<file path="config.mk">
export PLATFORM = asap7
export DESIGN_NAME = demux_dispatch_ctrl
export DESIGN_NICKNAME = d
export VERILOG_FILES = /design/src/rtl/demux_dispatch_ctrl.sv
export SDC_FILE = /design/constraint.sdc
export NUM_CORES = 1
export LEC_CHECK = 0
export BUFFER_PORTS_ARGS = -buffer_cell BUFx2_ASAP7_75t_R
export CORE_ASPECT_RATIO = 0.8
export CORE_UTILIZATION = 35
export CORNER = TC
export DETAILED_ROUTE_END_ITERATION = 10
export GPL_ROUTABILITY_DRIVEN = 0
export MAX_ROUTING_LAYER = M5
export PLACE_DENSITY = 0.55
export SLEW_MARGIN = 0
export SYNTH_ARGS = -nofsm -noshare
export SYNTH_HDL_FRONTEND = slang
export SYNTH_SLANG_ARGS = --single-unit
</file>
<file path="constraint.sdc">
# times in ps, capacitances in fF
create_clock -name clk -period 220 [get_ports clk]
set_clock_uncertainty 5 [all_clocks]
set_input_delay 0 -clock clk [delete_from_list [all_inputs] [get_ports clk]]
set_output_delay 0 -clock clk [all_outputs]
set_load 2 [all_outputs]
</file>
<file path="src/rtl/demux_dispatch_ctrl.sv">
// One-word 1x4 dispatcher: holds an accepted word and offers it to a round-robin
// target channel, stepping to the next channel on timeout. Optional DISPATCH_STATS_EN adds counters.
module demux_dispatch_ctrl #(
  parameter int DATA_W  = 8,
  parameter int TIMEOUT = 15
) (
  input  logic              clk,
  input  logic              rst_n,
  input  logic [DATA_W-1:0] in_data,
  input  logic              in_valid,
  output logic              in_ready,
  output logic [DATA_W-1:0] out_data,
  output logic [3:0]        out_valid,
  input  logic [3:0]        out_ready,
  output logic [1:0]        sel,
`ifdef DISPATCH_STATS_EN
  output logic [15:0]       grant_cnt,
  output logic [15:0]       retarget_cnt,
`endif
  output logic              busy
);

  typedef enum logic {
    IDLE  = 1'b0,
    OFFER = 1'b1
  } state_t;

  // Wait counter value on which an unaccepted offer moves to the next channel.
  localparam logic [7:0] WAIT_LAST = 8'(TIMEOUT - 1);

  state_t            r_state;
  state_t            w_state_nxt;
  logic [1:0]        r_ptr;
  logic [1:0]        w_ptr_nxt;
  logic [1:0]        r_sel;
  logic [1:0]        w_sel_nxt;
  logic [7:0]        r_wait;
  logic [7:0]        w_wait_nxt;
  logic [DATA_W-1:0] r_data;
  logic [DATA_W-1:0] w_data_nxt;
  logic              w_sel_ready;
  logic              w_wait_last;

  assign w_sel_ready = out_ready[r_sel];
  assign w_wait_last = (r_wait == WAIT_LAST);

  always_ff @(posedge clk or negedge rst_n) begin
    if (!rst_n) begin
      r_state <= IDLE;
      r_ptr   <= 2'b00;
      r_sel   <= 2'b00;
      r_wait  <= 8'd0;
      r_data  <= '0;
    end else begin
      r_state <= w_state_nxt;
      r_ptr   <= w_ptr_nxt;
      r_sel   <= w_sel_nxt;
      r_wait  <= w_wait_nxt;
      r_data  <= w_data_nxt;
    end
  end

  always_comb begin
    w_state_nxt = r_state;
    w_ptr_nxt   = r_ptr;
    w_sel_nxt   = r_sel;
    w_wait_nxt  = r_wait;
    w_data_nxt  = r_data;
    in_ready    = 1'b0;
    out_valid   = 4'b0000;
    busy        = 1'b0;
    unique case (r_state)
      IDLE: begin
        in_ready = 1'b1;
        if (in_valid) begin
          w_data_nxt  = in_data;
          w_sel_nxt   = r_ptr;
          w_wait_nxt  = 8'd0;
          w_state_nxt = OFFER;
        end
      end
      OFFER: begin
        busy      = 1'b1;
        out_valid = 4'b0001 << r_sel;
        // Acceptance takes priority over a coincident timeout step.
        if (w_sel_ready) begin
          w_ptr_nxt   = r_sel + 2'd1;
          w_state_nxt = IDLE;
        end else if (w_wait_last) begin
          w_sel_nxt  = r_sel + 2'd1;
          w_wait_nxt = 8'd0;
        end else begin
          w_wait_nxt = r_wait + 8'd1;
        end
      end
      default: begin
        w_state_nxt = IDLE;
      end
    endcase
  end

  assign out_data = r_data;
  assign sel      = r_sel;

`ifdef DISPATCH_STATS_EN
  function automatic logic [15:0] sat_inc16(input logic [15:0] val);
    sat_inc16 = (val == 16'hFFFF) ? val : val + 16'd1;
  endfunction

  logic        w_grant;
  logic        w_retarget;
  logic [15:0] r_grant_cnt;
  logic [15:0] r_retarget_cnt;

  assign w_grant    = (r_state == OFFER) && w_sel_ready;
  assign w_retarget = (r_state == OFFER) && !w_sel_ready && w_wait_last;

  always_ff @(posedge clk or negedge rst_n) begin
    if (!rst_n) begin
      r_grant_cnt    <= 16'd0;
      r_retarget_cnt <= 16'd0;
    end else begin
      if (w_grant)    r_grant_cnt    <= sat_inc16(r_grant_cnt);
      if (w_retarget) r_retarget_cnt <= sat_inc16(r_retarget_cnt);
    end
  end

  assign grant_cnt    = r_grant_cnt;
  assign retarget_cnt = r_retarget_cnt;
`endif

endmodule

</file>
<file path="asap7_excerpts/config.mk">
# From asap7/config.mk (excerpt)
# A value set with ?= is a default, which the design's own settings replace.
export DONT_USE_CELLS          = *x1p*_ASAP7* *xp*_ASAP7*
export DONT_USE_CELLS          += SDF* ICG*
export PLACE_DENSITY ?= 0.60
export MIN_ROUTING_LAYER       ?= M2
export MIN_CLK_ROUTING_LAYER   ?= M4
export MAX_ROUTING_LAYER       ?= M7
</file>
<file path="asap7_excerpts/tech.lef">
# From asap7/lef/asap7_tech_1x_201209.lef (excerpt)
LAYER M2
  TYPE ROUTING ;
  DIRECTION HORIZONTAL ;
  WIDTH 0.018 ;
  PITCH 0.045 0.036 ;
END M2
LAYER M3
  TYPE ROUTING ;
  DIRECTION VERTICAL ;
  PITCH 0.036 ;
  WIDTH 0.018 ;
END M3
LAYER M4
  TYPE ROUTING ;
  DIRECTION HORIZONTAL ;
  PITCH 0.048 ;
  WIDTH 0.024 ;
END M4
LAYER M5
  TYPE ROUTING ;
  DIRECTION VERTICAL ;
  PITCH 0.048 ;
  WIDTH 0.024 ;
END M5
LAYER M6
  TYPE ROUTING ;
  DIRECTION HORIZONTAL ;
  PITCH 0.064 ;
  WIDTH 0.032 ;
END M6
LAYER M7
  TYPE ROUTING ;
  DIRECTION VERTICAL ;
  PITCH 0.064 ;
  WIDTH 0.032 ;
  TYPE ROUTING ;
  DIRECTION VERTICAL ;
END M7
# From asap7/lef/asap7sc7p5t_28_R_1x_220121a.lef (excerpt)
SITE asap7sc7p5t
  CLASS CORE ;
  SIZE 0.054 BY 0.270 ;
END asap7sc7p5t
</file>
<file path="asap7_excerpts/setRC.tcl">
# From asap7/setRC.tcl (excerpt)
# kohm/um and fF/um, for estimates until the routed wires are extracted.
set_layer_rc -layer M2 -resistance 4.62311E-02 -capacitance 1.84542E-01
set_layer_rc -layer M3 -resistance 3.63251E-02 -capacitance 1.53955E-01
set_layer_rc -layer M4 -resistance 2.03083E-02 -capacitance 1.89434E-01
set_layer_rc -layer M5 -resistance 1.93005E-02 -capacitance 1.71593E-01
set_layer_rc -layer M6 -resistance 1.18619E-02 -capacitance 1.76146E-01
set_layer_rc -layer M7 -resistance 1.25311E-02 -capacitance 1.47030E-01
set_wire_rc -signal -resistance 3.23151E-02 -capacitance 1.73323E-01
set_wire_rc -clock -resistance 5.13971E-02 -capacitance 1.44549E-01
</file>
<file path="asap7_excerpts/cells.lib">
/* An excerpt, not the whole library; the values are those that the flow read. Cells: for some kinds
   of gate, the type with the most instances after synthesis of the first run. Some cells of the
   worst setup path after layout of the first run are included. Some of that path's arcs have their
   delay table, with only the index points near the path's slews and loads. Where several tables fit
   an arc's edges, the slowest sets its delay; tables that set no delay on this path are left out.
   Further tables are examples, with their first few index points only. All files have the units and
   conditions of the first. Other cells, attributes and tables are omitted. */
/* asap7/lib/NLDM/asap7sc7p5t_AO_RVT_TT_nldm_211120.lib.gz */
library (asap7sc7p5t_AO_RVT_TT_nldm_211120) {
  delay_model : table_lookup;
  capacitive_load_unit (1,ff);
  leakage_power_unit : "1pW";
  time_unit : "1ps";
  voltage_unit : "1V";
  nom_temperature : 25;
  nom_voltage : 0.7;
  operating_conditions (PVT_0P7V_25C) {
    process : 1;
    temperature : 25;
    voltage : 0.7;
  }
  lu_table_template (delay_template_7x7_x1) {
    variable_1 : input_net_transition;
    variable_2 : total_output_net_capacitance;
  }
  cell (AO21x1_ASAP7_75t_R) {
    area : 0.08748;
    leakage_power () {
      value : 121.333;
    }
    pin (Y) {
      direction : output;
      function : "(A1 * A2) + (B)";
    }
    pin (A1) {
      direction : input;
      capacitance : 0.556025;
    }
    pin (A2) {
      direction : input;
      capacitance : 0.57002;
    }
    pin (B) {
      direction : input;
      capacitance : 0.570737;
    }
  }
  cell (AO21x2_ASAP7_75t_R) {
    area : 0.10206;
    pin (Y) {
      direction : output;
      function : "(A1 * A2) + (B)";
      timing () {
        related_pin : "B";
        timing_sense : positive_unate;
        timing_type : combinational;
        when : "(!A1 * A2)";
        cell_rise (delay_template_7x7_x1) {
          index_1 ("10, 20");
          index_2 ("1.44, 2.88, 5.76");
          values ( \
            "17.4474, 20.7418, 26.7015", \
            "20.6927, 23.9607, 29.9539" \
          );
        }
      }
    }
    pin (A1) {
      direction : input;
      capacitance : 0.556339;
    }
    pin (A2) {
      direction : input;
      capacitance : 0.5718;
    }
    pin (B) {
      direction : input;
      capacitance : 0.572446;
    }
  }
  cell (AO22x2_ASAP7_75t_R) {
    area : 0.1458;
    pin (Y) {
      direction : output;
      function : "(A1 * A2) + (B1 * B2)";
      timing () {
        related_pin : "B2";
        timing_sense : positive_unate;
        timing_type : combinational;
        when : "(!A1 * A2 * B1)";
        cell_rise (delay_template_7x7_x1) {
          index_1 ("10, 20, 40");
          index_2 ("2.88, 5.76");
          values ( \
            "26.7289, 33.2076", \
            "29.8254, 36.3211", \
            "35.369, 41.9035" \
          );
        }
      }
    }
    pin (A1) {
      direction : input;
      capacitance : 0.510194;
    }
    pin (A2) {
      direction : input;
      capacitance : 0.558678;
    }
    pin (B1) {
      direction : input;
      capacitance : 0.546109;
    }
    pin (B2) {
      direction : input;
      capacitance : 0.584891;
    }
  }
}
/* asap7/lib/NLDM/asap7sc7p5t_INVBUF_RVT_TT_nldm_220122.lib.gz */
library (asap7sc7p5t_INVBUF_RVT_TT_nldm_211120) {
  lu_table_template (delay_template_7x7_x1) {
    variable_1 : input_net_transition;
    variable_2 : total_output_net_capacitance;
  }
  cell (BUFx6f_ASAP7_75t_R) {
    area : 0.1458;
    pin (Y) {
      direction : output;
      function : "A";
      timing () {
        related_pin : "A";
        timing_sense : positive_unate;
        timing_type : combinational;
        cell_fall (delay_template_7x7_x1) {
          index_1 ("20, 40");
          index_2 ("2.88, 5.76, 11.52");
          values ( \
            "21.2604, 23.4789, 27.2467", \
            "27.2737, 29.6023, 33.501" \
          );
        }
      }
    }
    pin (A) {
      direction : input;
      capacitance : 1.20287;
    }
  }
  cell (INVx1_ASAP7_75t_R) {
    area : 0.04374;
    leakage_power () {
      value : 51.1588;
    }
    pin (Y) {
      direction : output;
      function : "!A";
    }
    pin (A) {
      direction : input;
      capacitance : 0.619928;
    }
  }
}
/* asap7/lib/NLDM/asap7sc7p5t_SEQ_RVT_TT_nldm_220123.lib */
library (asap7sc7p5t_SEQ_RVT_TT_nldm_220123) {
  lu_table_template (delay_template_7x7) {
    variable_1 : input_net_transition;
    variable_2 : total_output_net_capacitance;
  }
  power_lut_template (passive_power_template_7x1) {
    variable_1 : input_transition_time;
  }
  cell (DFFASRHQNx1_ASAP7_75t_R) {
    area : 0.37908;
    leakage_power () {
      value : 288.555;
    }
    pin (QN) {
      direction : output;
      function : "IQN";
      timing () {
        related_pin : "CLK";
        timing_sense : non_unate;
        timing_type : rising_edge;
        cell_fall (delay_template_7x7) {
          index_1 ("20, 40");
          index_2 ("0.72, 1.44");
          values ( \
            "57.3852, 63.2169", \
            "63.0432, 68.8819" \
          );
        }
      }
    }
    pin (CLK) {
      direction : input;
      capacitance : 0.462899;
      internal_power () {
        when : "(!D * !RESETN * !SETN * !QN)";
        rise_power (passive_power_template_7x1) {
          index_1 ("5, 10");
          values ( \
            "0.267014, 0.264108" \
          );
        }
      }
    }
    pin (D) {
      direction : input;
      capacitance : 0.561679;
    }
    pin (RESETN) {
      direction : input;
      capacitance : 0.73979;
    }
    pin (SETN) {
      direction : input;
      capacitance : 1.07945;
    }
    ff (IQN,IQNN) {
      clear : "!SETN";
      clocked_on : "CLK";
      next_state : "!D";
      preset : "!RESETN";
    }
  }
}
/* asap7/lib/NLDM/asap7sc7p5t_SIMPLE_RVT_TT_nldm_211120.lib.gz */
library (asap7sc7p5t_SIMPLE_RVT_TT_nldm_211120) {
  lu_table_template (delay_template_7x7_x1) {
    variable_1 : input_net_transition;
    variable_2 : total_output_net_capacitance;
  }
  cell (AND2x4_ASAP7_75t_R) {
    area : 0.1458;
    pin (Y) {
      direction : output;
      function : "(A * B)";
      timing () {
        related_pin : "B";
        timing_sense : positive_unate;
        timing_type : combinational;
        cell_fall (delay_template_7x7_x1) {
          index_1 ("5, 10, 20");
          index_2 ("2.88, 5.76");
          values ( \
            "18.3162, 21.3482", \
            "19.9531, 23.0185", \
            "23.5853, 26.6441" \
          );
        }
      }
    }
    pin (A) {
      direction : input;
      capacitance : 1.02282;
    }
    pin (B) {
      direction : input;
      capacitance : 0.986417;
    }
  }
  cell (AND3x1_ASAP7_75t_R) {
    area : 0.08748;
    leakage_power () {
      value : 100.76;
    }
    pin (Y) {
      direction : output;
      function : "(A * B * C)";
    }
    pin (A) {
      direction : input;
      capacitance : 0.589755;
    }
    pin (B) {
      direction : input;
      capacitance : 0.553015;
    }
    pin (C) {
      direction : input;
      capacitance : 0.55229;
    }
  }
  cell (AND5x1_ASAP7_75t_R) {
    area : 0.11664;
    pin (Y) {
      direction : output;
      function : "(A * B * C * D * E)";
      timing () {
        related_pin : "A";
        timing_sense : positive_unate;
        timing_type : combinational;
        cell_rise (delay_template_7x7_x1) {
          index_1 ("10, 20, 40");
          index_2 ("5.76, 11.52, 23.04");
          values ( \
            "56.1739, 79.6921, 125.401", \
            "58.4816, 82.0331, 127.709", \
            "63.8205, 87.3879, 133.071" \
          );
        }
      }
    }
    pin (A) {
      direction : input;
      capacitance : 0.515454;
    }
    pin (B) {
      direction : input;
      capacitance : 0.467662;
    }
    pin (C) {
      direction : input;
      capacitance : 0.466734;
    }
    pin (D) {
      direction : input;
      capacitance : 0.468173;
    }
    pin (E) {
      direction : input;
      capacitance : 0.505024;
    }
  }
}
</file>
Word-level counts from Yosys, hierarchy flattened
Cells that the tools add are included.
{ "op_classes": {"eq_ne": 4, "mux": 16, "n_reduce_logical": 4, "n_lt_le_gt_ge": 1, "n_bitwise": 1, "n_shift": 1, "multipliers": 0, "div": 0, "addsub": 2} }
{ "ops": {"columns": ["cell", "count"], "rows": [
  ["8-bit two-way mux", 3],
  ["8-bit one-hot mux with 2 select lines", 1],
  ["8-bit by 1-bit adder with 8-bit output (second input constant)", 1],
  ["8-bit by 4-bit equality test with 1-bit output (second input constant)", 1],
  ["2-bit two-way mux", 3],
  ["2-bit AND reduction", 3],
  ["1-bit two-way mux", 5],
  ["4-bit two-way mux", 1],
  ["2-bit != test (second input constant)", 2],
  ["2-bit one-hot mux with 2 select lines", 1],
  ["1-bit by 2-bit << shifter with 4-bit output (first input constant)", 1],
  ["2-bit by 3-bit < comparator with 1-bit output (second input constant)", 1],
  ["3-bit AND reduction", 1],
  ["2-bit by 1-bit adder with 2-bit output (second input constant)", 1],
  ["1-bit binary-select mux with 2-bit select", 1],
  ["2-bit by 1-bit != test with 1-bit output (second input constant)", 1],
  ["1-bit one-hot mux with 2 select lines", 1],
  ["1-bit NOT", 1]
]} }
{ "word_totals": {"regBits": 21, "memories": 0, "latch_bits": 0, "elab_cells": 34, "mem_bits_ro": 0, "ram_bits": 0} }

Longest topological paths before layout
Gate-level depths: netlist of the first run.
{ "depth": {"ltp_word": 4, "ltp_mapped": 7} }

Least setup slack after synthesis of the first run
No wires, ideal clock.
{ "synth_timing": {"path_type": "flip-flop to flip-flop", "start": "register r_state", "end": "register r_wait[5]", "setup_ps": 19.5, "t_required_ps": 195.5, "path_stages_with_launch": 8, "setup_slack_ps": -37.6, "arrival_ps": 233.1, "path_cell_list": "DFFASRHQNx1 > BUFx6f > INVx3 > AND2x2 > AO221x1 > BUFx6f > OA211x2 > NOR2x2"} }
{ "synth_via": {"elab_chain_cells": 3, "elab_cells_between_ends": 5, "cone_classes": "2 x eq/ne; 1 x mux; 1 x bitwise; 1 x reduce/logical"} }
{ "synth_rtl": {"columns": ["element", "line_no", "rtl"], "rows": [
  ["from (decl)", "31", "state_t r_state;"],
  ["from (signal assigned)", "55", "r_state <= w_state_nxt;"],
  ["1-bit NOT (no line)", null, null],
  ["2-bit != test (no line)", null, null],
  ["2-bit AND reduction (no line)", null, null],
  ["to (signal assigned)", "58", "r_wait <= w_wait_nxt;"],
  ["to (decl)", "37", "logic [7:0] r_wait;"]
]} }
Several ways; a longest one is shown, not always the timed one.
A chain may end at the register's enable or synchronous reset.

Final worst setup path of the first run
{ "layout_timing": {"start": "register r_sel[0], in the netlist sel[0]", "end": "register r_wait[7]"} }
{ "layout_via": {"elab_chain_cells": 4} }
{ "layout_rtl": {"columns": ["element", "line_no", "rtl"], "rows": [
  ["from (decl)", "35", "logic [1:0] r_sel;"],
  ["from (signal assigned)", "57", "r_sel <= w_sel_nxt;"],
  ["1-bit binary-select mux with 2-bit select", "44", "assign w_sel_ready = out_ready[r_sel];"],
  ["1-bit two-way mux (not written as such)", "44", null],
  ["2-bit != test (no line)", null, null],
  ["2-bit AND reduction (no line)", null, null]
]} }
Every way passes these cells. The select of a mux whose other input is x is not followed.

Use of the excerpt's cells after synthesis of the first run
{ "synth_cell_usage": {"columns": ["cell_type", "count", "area_um2"], "rows": [
  ["DFFASRHQNx1", 21, 7.961],
  ["INVx1", 20, 0.875],
  ["AND3x1", 13, 1.137],
  ["AO21x1", 11, 0.962],
  ["BUFx6f", 3, 0.437],
  ["AND5x1", 3, 0.350],
  ["AND2x4", 1, 0.146],
  ["AO22x2", 1, 0.146],
  ["AO21x2", 1, 0.102],
  ["types not in the excerpt (24)", 64, 6.532],
  ["total", 138, 18.648]
]} }

Worst setup path after layout of the first run, arc by arc
With extracted wires. A load is pins plus wire; the timer also models wire resistance, so a delay can differ from the table's value at that load.
{ "layout_launch": {"path_type": "flip-flop to flip-flop", "launch_clock_arrival_ps": 48.4} }
{ "layout_path_arcs": {"columns": ["cell_type", "arc", "edge_in_out", "input_wire_delay_ps", "input_transition_ps", "fanout", "load_fF", "cell_delay_ps"], "rows": [
  ["DFFASRHQNx1", "CLK to QN", "rise to fall", 0.0, 37.9, 1, 1.31, 67.2],
  ["BUFx6f", "A to Y", "fall to fall", 0.1, 26.4, 4, 5.76, 25.3],
  ["AND2x4", "B to Y", "fall to fall", 0.2, 11.8, 1, 1.40, 19.0],
  ["AOI21x1", "B to Y", "fall to rise", 0.2, 7.3, 4, 3.17, 20.6],
  ["AO22x2", "B2 to Y", "rise to rise", 0.3, 34.6, 6, 4.54, 37.5],
  ["AND5x1", "A to Y", "rise to rise", 0.2, 26.8, 1, 0.65, 39.4],
  ["AO21x2", "B to Y", "rise to rise", 0.0, 15.9, 1, 0.60, 17.5]
]} }
{ "layout_capture": {"arrival_ps": 275.9, "t_required_ps": 250.0, "setup_slack_ps": -25.9} }

==> impl_results.md, run 1 <==
* Worst path required time at 250 ps
* Min-Delay Path Depth at 5
* Final setup viols at 17
* Hold worst-path end: out_data[4]$_DFFE_PN0P_
* WP data arrival at approximately 280 ps
* Storage cell area at approximately 8 um2
* Library cells used by synthesis at 33
* Sw power at ~330 uW
* Footprint of the multi-input gates at ~9.4 um2
* Leakage at between 20 and 25 nW
* Rel. slew slack at 69.6%
* Reg2Reg Depth at 6
* DRC at 0
* Slew @ Worst Pin at roughly 97 ps
* Pwr per Cell Area at just under 30000 nW/um2
* Die area at between 80 and 90 um2
* Reg2Reg Launch Point: sel[0]$_DFFE_PN0P_
* Final Hold Viols at 0
* Total power at around 840 uW
* Post-synthesis cell area at roughly 19 um2
* Max H-tree Level at 1
* Clock Tree Buf Depth at 2
* Largest net degree at the start of global routing at 22
* Initial DRC Count at 27
* Syn Inst Count at between 100 and 150
* Synth-to-layout area growth at 56.4%
* CP endpoint kind: register
* Vias per inst at 5.95
* Final Net Count at approximately 260
* Flop pwr share at about a quarter
* Number of global-route vias before repair at between 1500 and 2000
* N_diodes at 0
* Fin area at around 29 um2
* Hold_sp: in_data[4]
* Top Ports at 31
* FF-to-FF End: r_wait[7]$_DFFE_PN0P_
* Status: finished, violations left
* Die X at 10.2 um
* Core area at 50.3 um2
* Crit Path Category: register to register
* Port bufs at 30
* Die height at between 8 and 9 um
* CTS tree: built
* Comb pwr share at 68.4%
* Max-slew violations at 0
* RSZ-0062 raised after global routing: true
* CTS root buffer: BUFx2
* Clock power frac at under 10%
* Int Pwr at ~500 uW
* R2R setup slack at -26 ps
* Synth Warn # at 1
* Fillcell total at ~260
* Final worst setup slack at -25.9 ps
* Maxcap violations at 0
* Worst min path class: input pin to register
* Dpl hpwl at 339 um
* Routed WL per cell at 1.63 um
* Fmax at ~4100 MHz
* Final WL at 473 um
* DR pass1 iterations at 2
* Clk sinks at 21
* Post-synthesis register bit count at 21
* Synthesized area per cell at 0.135 um2
* Fin crit period at between 200 and 250 ps
* Global-route usage over all layers at under 10%
* Startpoint types: register
* Final ANT Viol Nets at 0
* Via count at between 1500 and 2000
* Net Sw Frac at roughly 39%
* Failing checks: negative setup slack
* Row count at 23
* Clock latency on the worst-skew pair at ~49 ps
* VDD IR max at 9.02 mV
* Sequential fraction of the synthesis area at approximately 43%
* Area after DPL at approximately 26 um2
* Number of buffers created by CTS at 3
* Clock Pin Slew Worst Setup and Hold Paths at 39 ps
* Crit share post-route at 112%
* First-pass GRT wire length at roughly 800 um
* Crit-path max FO at 6
* Starting Density at between 30% and 40%
* Ratio of cells with drive above 1 in the final layout at 51.4%
* Total grt overflow at 0
-- metal layers --
metal / part of all wire, % / up-vias / wire length (um) / global-route usage, %
M1: - / 659 / - / -
M2: 35 / 959 / 167 / 15.2
M3: 51 / 96 / 242 / 16.0
M4: 11 / 16 / 50 / 2.30
M5: 2.5 / 0 / 12 / 1.65
M6: 0 / 0 / 0 / -
M7: 0 / - / 0 / -
-- critical path, cell delays in order, from the launching register on --
cell and delay [ps]:
DFFASRHQNx1 67, BUFx6f 25, AND2x4 19, AOI21x1 21, AO22x2 37, AND5x1 39, AO21x2 17
-- cells in the final DEF, fill, tap and decap left out, types with 2 or more instances in the layout --
cell type,instances
BUFx2,51
BUFx3,29
DFFASRHQNx1,21
TIEHIx1,21
INVx1,20
AND3x1,13
BUFx6f,12
AO21x1,11
OA21x2,6
NAND2x1,6
AND2x4,5
OR3x1,5
AND2x2,4
OR2x2,4
NOR2x1,4
OA211x2,3
OAI21x1,3
NOR2x2,2
AOI21x1,2
AOI22x1,2
AND4x1,2
AND5x1,2
OAI22x1,2
-- state kept, by name, indices dropped and copies added, names as in the netlist --
register	flops
out_data	8
r_ptr	2
r_state	1
r_wait	8
sel	2
-- synth_stat cells (all sizes together) --
master	instances	area [um2]
OAI22	2	0.292
NAND2	7	0.612
OR2	4	0.350
AND4	2	0.204
BUF	7	0.729
AO22	1	0.146
OA21	6	0.612
AOI211	1	0.175
OA211	3	0.350
AO32	1	0.117
AOI22	2	0.292
AND2	9	0.846
NAND3	1	0.160
AO21	12	1.06
INV	22	1.05
OR3	5	0.437
DFFASRHQN	21	7.96
TIEHI	1	0.0437
OR4	1	0.102
AND5	3	0.350
NOR2	6	0.583
AO221	1	0.146
XNOR2	1	0.160
OAI21	3	0.350
OA22	1	0.146
AOI21	2	0.233
AND3	13	1.14
-- power by group through the flow --
| stage | logic, mW | clock network, mW | registers [mW] |
|---|---|---|---|
| CTS | 0.569 | 0.0714 | 0.196 |
| global placement | 0.488 | 0 | 0.199 |
| finish | 0.577 | 0.0704 | 0.196 |
| detailed placement | 0.491 | 0 | 0.199 |
| global route | 0.601 | 0.0745 | 0.199 |
| floorplan | 0.329 | 0 | 0.198 |
-- kinds of logic (layout without fill, tap and decap cells) --
logic type      Yosys count  in the layout  share of synthesized area (%)
buf+inv                  29            116                           9.54
other cells               1             21                          0.235
flops                    21             21                           42.7
simple gates             51             51                           25.6
xor+xnor                  1              1                          0.860
compound gates           35             35                           21.0
-- repair_timing --
action | 4_1_cts | 5_1_grt
setup endpoints to repair | 25 | 25
setup buffers | 7 | 0
gates resized for setup | 19 | 1
pin swaps | 14 | 9
endpoints found under the hold margin | 29 | 0
hold buffers | 22 | 0
-- per-stage QoR --
stage	setup TNS, ps	std cells	util [%]	hold slack [ps]	setup WS, ps
after floorplan	-144	158	-	-26.2	-33.7
after global placement	-262	258	51.0	11.8	-26.1
after detailed placement	-312	258	51.0	12.2	-31.0
after CTS	-288	291	57.8	4.71	-27.6
after global routing	-392	291	58.0	3.60	-33.0
final	-289	291	58.0	6.15	-25.9
-- final cells by class --
class | instances | area share [%]
Inverter | 22 | 3.75
Tie cell | 21 | 3.15
Sequential cell | 21 | 27.3
Timing Repair Buffer | 90 | 27.6
Tap cell | 46 | 4.60
Multi-Input combinational cell | 87 | 32.2
Clock buffer | 4 | 1.45
-- worst max-delay path by stage --
stage                     slack, ps  cells past startpoint                from                     to
final                           -26                      6  sel[0]$_DFFE_PN0P_  r_wait[7]$_DFFE_PN0P_
after global placement          -26                      7  sel[0]$_DFFE_PN0P_  r_wait[3]$_DFFE_PN0P_
after CTS                       -28                      6  sel[0]$_DFFE_PN0P_  r_wait[7]$_DFFE_PN0P_
after global routing            -33                      7  sel[0]$_DFFE_PN0P_  r_wait[3]$_DFFE_PN0P_
after detailed placement        -31                      6  sel[0]$_DFFE_PN0P_  r_wait[7]$_DFFE_PN0P_
after floorplan                 -34                      7   r_state$_DFF_PN0_  r_wait[5]$_DFFE_PN0P_
No activity file was read; power rests on OpenSTA's default activity.
==> run 2: changes to the inputs <==
- ABC_AREA: not set -> 1
- PLACE_DENSITY: 0.55 -> 0.54
==> run 2 against run 1 <==
The run still ends with negative setup slack unresolved. Non-clock buffer count increased by 12. Sequential power decreased by 7%. Fmax decreased by 6.7%. Critical path depth increased by 4. First-iteration DRC count increased by 22%. Critical endpoint is now r_wait[0]$_DFFE_PN0P_. Largest cell class unchanged. Highest routed layer unchanged.
==> impl_results.md, run 2 <==
* Pwr per Cell Area at about 29000 nW/um2
* Synth top area share at between 30% and 40%
* Comb pwr share at a little under three quarters
* Post-synthesis register bit count at 21
* Async SR Flop Fraction at 100%
* Status: finished, violations left
* Synth Warn # at 1
* Main combinational cell family by area after synthesis: simple AND/OR/NAND/NOR gates
* Die area at a little over 90 um2
* Die height at a little under 9 um
* Final Net Count at 276
* WP data arrival at 290 ps
* Most common cell after layout, fill and taps aside: BUFx2
* Commonest non-fill, non-tap cells in the layout: BUFx2 (54), BUFx3 (40), DFFASRHQNx1 (21), TIEHIx1 (21), INVx1 (16)
* Reg2Reg Launch Point: sel[0]$_DFFE_PN0P_
* FF-to-FF End: r_wait[0]$_DFFE_PN0P_
* Die X at about 10 um
* Clock Pin Slew Worst Setup and Hold Paths at approximately 40 ps
* Number of buffers created by CTS at 3
* VDD IR max at approximately 7 mV
* Crit-path max FO at 6
* Row count at 24
* Library cells used by synthesis at 25
* Final Hold Viols at 0
* Final ANT Viol Nets at 0
* Simple-Gate Fraction of Synth Area at between 20% and 30%
* Initial DRC Count at 33
* Sw power at approximately 370 uW
* Final WL at roughly 420 um
* N_diodes at 0
* Core area at roughly 54 um2
* CTS tree: built
* Top Ports at 31
* DR pass1 iterations at 2
* Clock power frac at about 7.8%
* DRC at 0
* Startpoint types: register
* Slew @ Worst Pin at between 90 and 100 ps
* Finished Core Util at roughly 57%
* Reg2Reg Depth at 10
* Synthesized area per cell at ~0.14 um2
* R2R setup slack at -44 ps
* First-pass GRT wire length at 698 um
* Largest net degree at the start of global routing at 22
* Xor/xnor share of the synthesized area at roughly 4%
* Crit Path Category: register to register
* Net Sw Frac at 41.9%
* Ratio of cells with drive above 1 in the final layout at a little over half
* Final setup viols at 18
* Crit-path cells: BUFx6f > INVx8 > NOR2x2 > NOR2x2 > BUFx3 > NOR2x2 > AOI21x1 > BUFx3 > NAND2x2 > OAI21x1
* Max H-tree Level at 1
* Worst Setup SP: sel[0]$_DFFE_PN0P_
* Port bufs at 30
* Worst path required time at between 200 and 250 ps
* Fin crit period at 264 ps
* RSZ-0062 raised after global routing: true
* Int Pwr at between 500 and 600 uW
* Compound-cell area share of the yosys netlist at 15.8%
* Flop pwr share at roughly a fifth
* Fillcell total at about 310
* Worst path most repeated cell: NOR2x2
* Sequential fraction of the synthesis area at about two fifths
* Number of global-route vias before repair at ~1600
* CTS root buffer: BUFx2
* CP endpoint kind: register
* Setup WS pre-CTS at -42.1 ps
* Dpl hpwl at ~310 um
* Post-synthesis cell area at ~20 um2
* Fmax at 3790 MHz
* Syn Inst Count at 142
* Highest-delay cell along the critical path: DFFASRHQNx1
* Setup_tns at -514 ps
* Clk sinks at 21
* Post-synth top area cell: DFFASRHQNx1
* Most common cell in the netlist: DFFASRHQNx1
* Adder-Cell Fraction of Synth Area at 0%
* Post-synth top cells: DFFASRHQNx1 (21), INVx1 (17), NOR2x1 (15), AND3x1 (12), AO21x1 (10)
* Max-slew violations at 0
* Crit share post-route at 120%
* Global-route usage over all layers at 7.59%
* Starting Density at 36.7%
* Top FF cell, synth: DFFASRHQNx1
* Rel. slew slack at 71.0%
* Clock Tree Buf Depth at 2
* Routed WL per cell at ~1.4 um
* Clock latency on the worst-skew pair at slightly below 50 ps
* Worst min path class: input pin to asynchronous set/reset pin
* CP max stage delay at 68 ps
* Maxcap violations at 0
* Synth-to-layout area growth at 55.6%
* Top cells by area, synth: DFFASRHQNx1 (40%), NOR2x1 (6.6%), AND3x1 (5.3%), OAI21x1 (5.3%), AOI21x1 (4.7%)
* Total grt overflow at 0
* Vias per inst at roughly 5.3
* Final worst setup slack at -43.5 ps
* Failing checks: negative setup slack
* Leakage at between 20 and 30 nW
* Via count at 1638
## run 2: cell count changes after synthesis, sizes merged, moves of 3 or more
cell   delta
NOR2     +15
AOI21     +6
OA21      -6
OAI21     +6
AND2      -5
NAND2     +5
OR2       -4
OR3       -4
AND5      -3
OA211     -3
XNOR2     +3
## run 2: logic make-up (layout without fill, tap and decap cells)
kind of cell | Yosys count | count (layout)
buffers and inverters | 31 | 129
other | 1 | 21
and+or+nand+nor | 55 | 55
AOI/OAI and AO/OA | 29 | 29
DFF | 21 | 21
xor gates and xnor gates | 5 | 5
## run 2: how the worst max path moves through the flow
stage	endpoint	slack, ps
6_report	r_wait[0]$_DFFE_PN0P_	-44
5_1_grt	r_wait[0]$_DFFE_PN0P_	-52
4_1_cts	sel[1]$_DFFE_PN0P_	-42
3_5_place_dp	sel[1]$_DFFE_PN0P_	-42
3_3_place_gp	sel[1]$_DFFE_PN0P_	-37
2_1_floorplan	sel[0]$_DFFE_PN0P_	-25
## run 2: worst max-delay path, delay by kind of cell, from the launching register on
family,cells,cell delay (ps)
DFF,1,68
buffers and inverters,4,87
AOI/OAI and AO/OA,2,40
and+or+nand+nor,4,43
## run 2: per-layer routing
metal | vias to the layer above | wire length (um) | GRT usage [%]
M1 | 657 | - | -
M2 | 877 | 162 | 12.4
M3 | 78 | 210 | 12.3
M4 | 26 | 26 | 1.28
M5 | 0 | 22 | 2.24
M6 | 0 | 0 | -
M7 | - | 0 | -
## run 2: cell type report
type	count	area [um2]	share of cell area (%)
tie cells	21	0.919	2.96
inverters	23	1.28	4.14
clock buffers	4	0.423	1.36
well taps	48	1.40	4.52
repair buffers	102	9.05	29.2
flip-flops and latches	21	7.96	25.7
multi-input cells	89	9.94	32.1
## run 2: power by group through the flow
stage | Clock [mW] | Combinational [mW] | Sequential (mW)
6_report | 0.0700 | 0.640 | 0.182
5_1_grt | 0.0744 | 0.665 | 0.184
4_1_cts | 0.0716 | 0.576 | 0.182
3_5_place_dp | 0 | 0.487 | 0.187
3_3_place_gp | 0 | 0.482 | 0.187
2_1_floorplan | 0 | 0.363 | 0.184
## run 2: through the flow
stage | std cells | hold slack (ps) | power, mW | instance area, um2
after floorplan | 162 | -26.2 | 0.547 | 20.9
after global placement | 261 | 12.4 | 0.668 | 26.1
after detailed placement | 261 | 13.0 | 0.674 | 26.1
after CTS | 301 | 0.0897 | 0.829 | 29.8
after global routing | 308 | 1.99 | 0.924 | 31.0
final | 308 | 0.350 | 0.892 | 31.0
## run 2: timing repair
| action | CTS | global route |
|---|---|---|
| setup buffers | 9 | 8 |
| setup endpoints to repair | 17 | 23 |
| pin swaps | 8 | 6 |
| endpoints found under the hold margin | 29 | 0 |
| resized for setup | 17 | 13 |
| hold buffers | 27 | 0 |
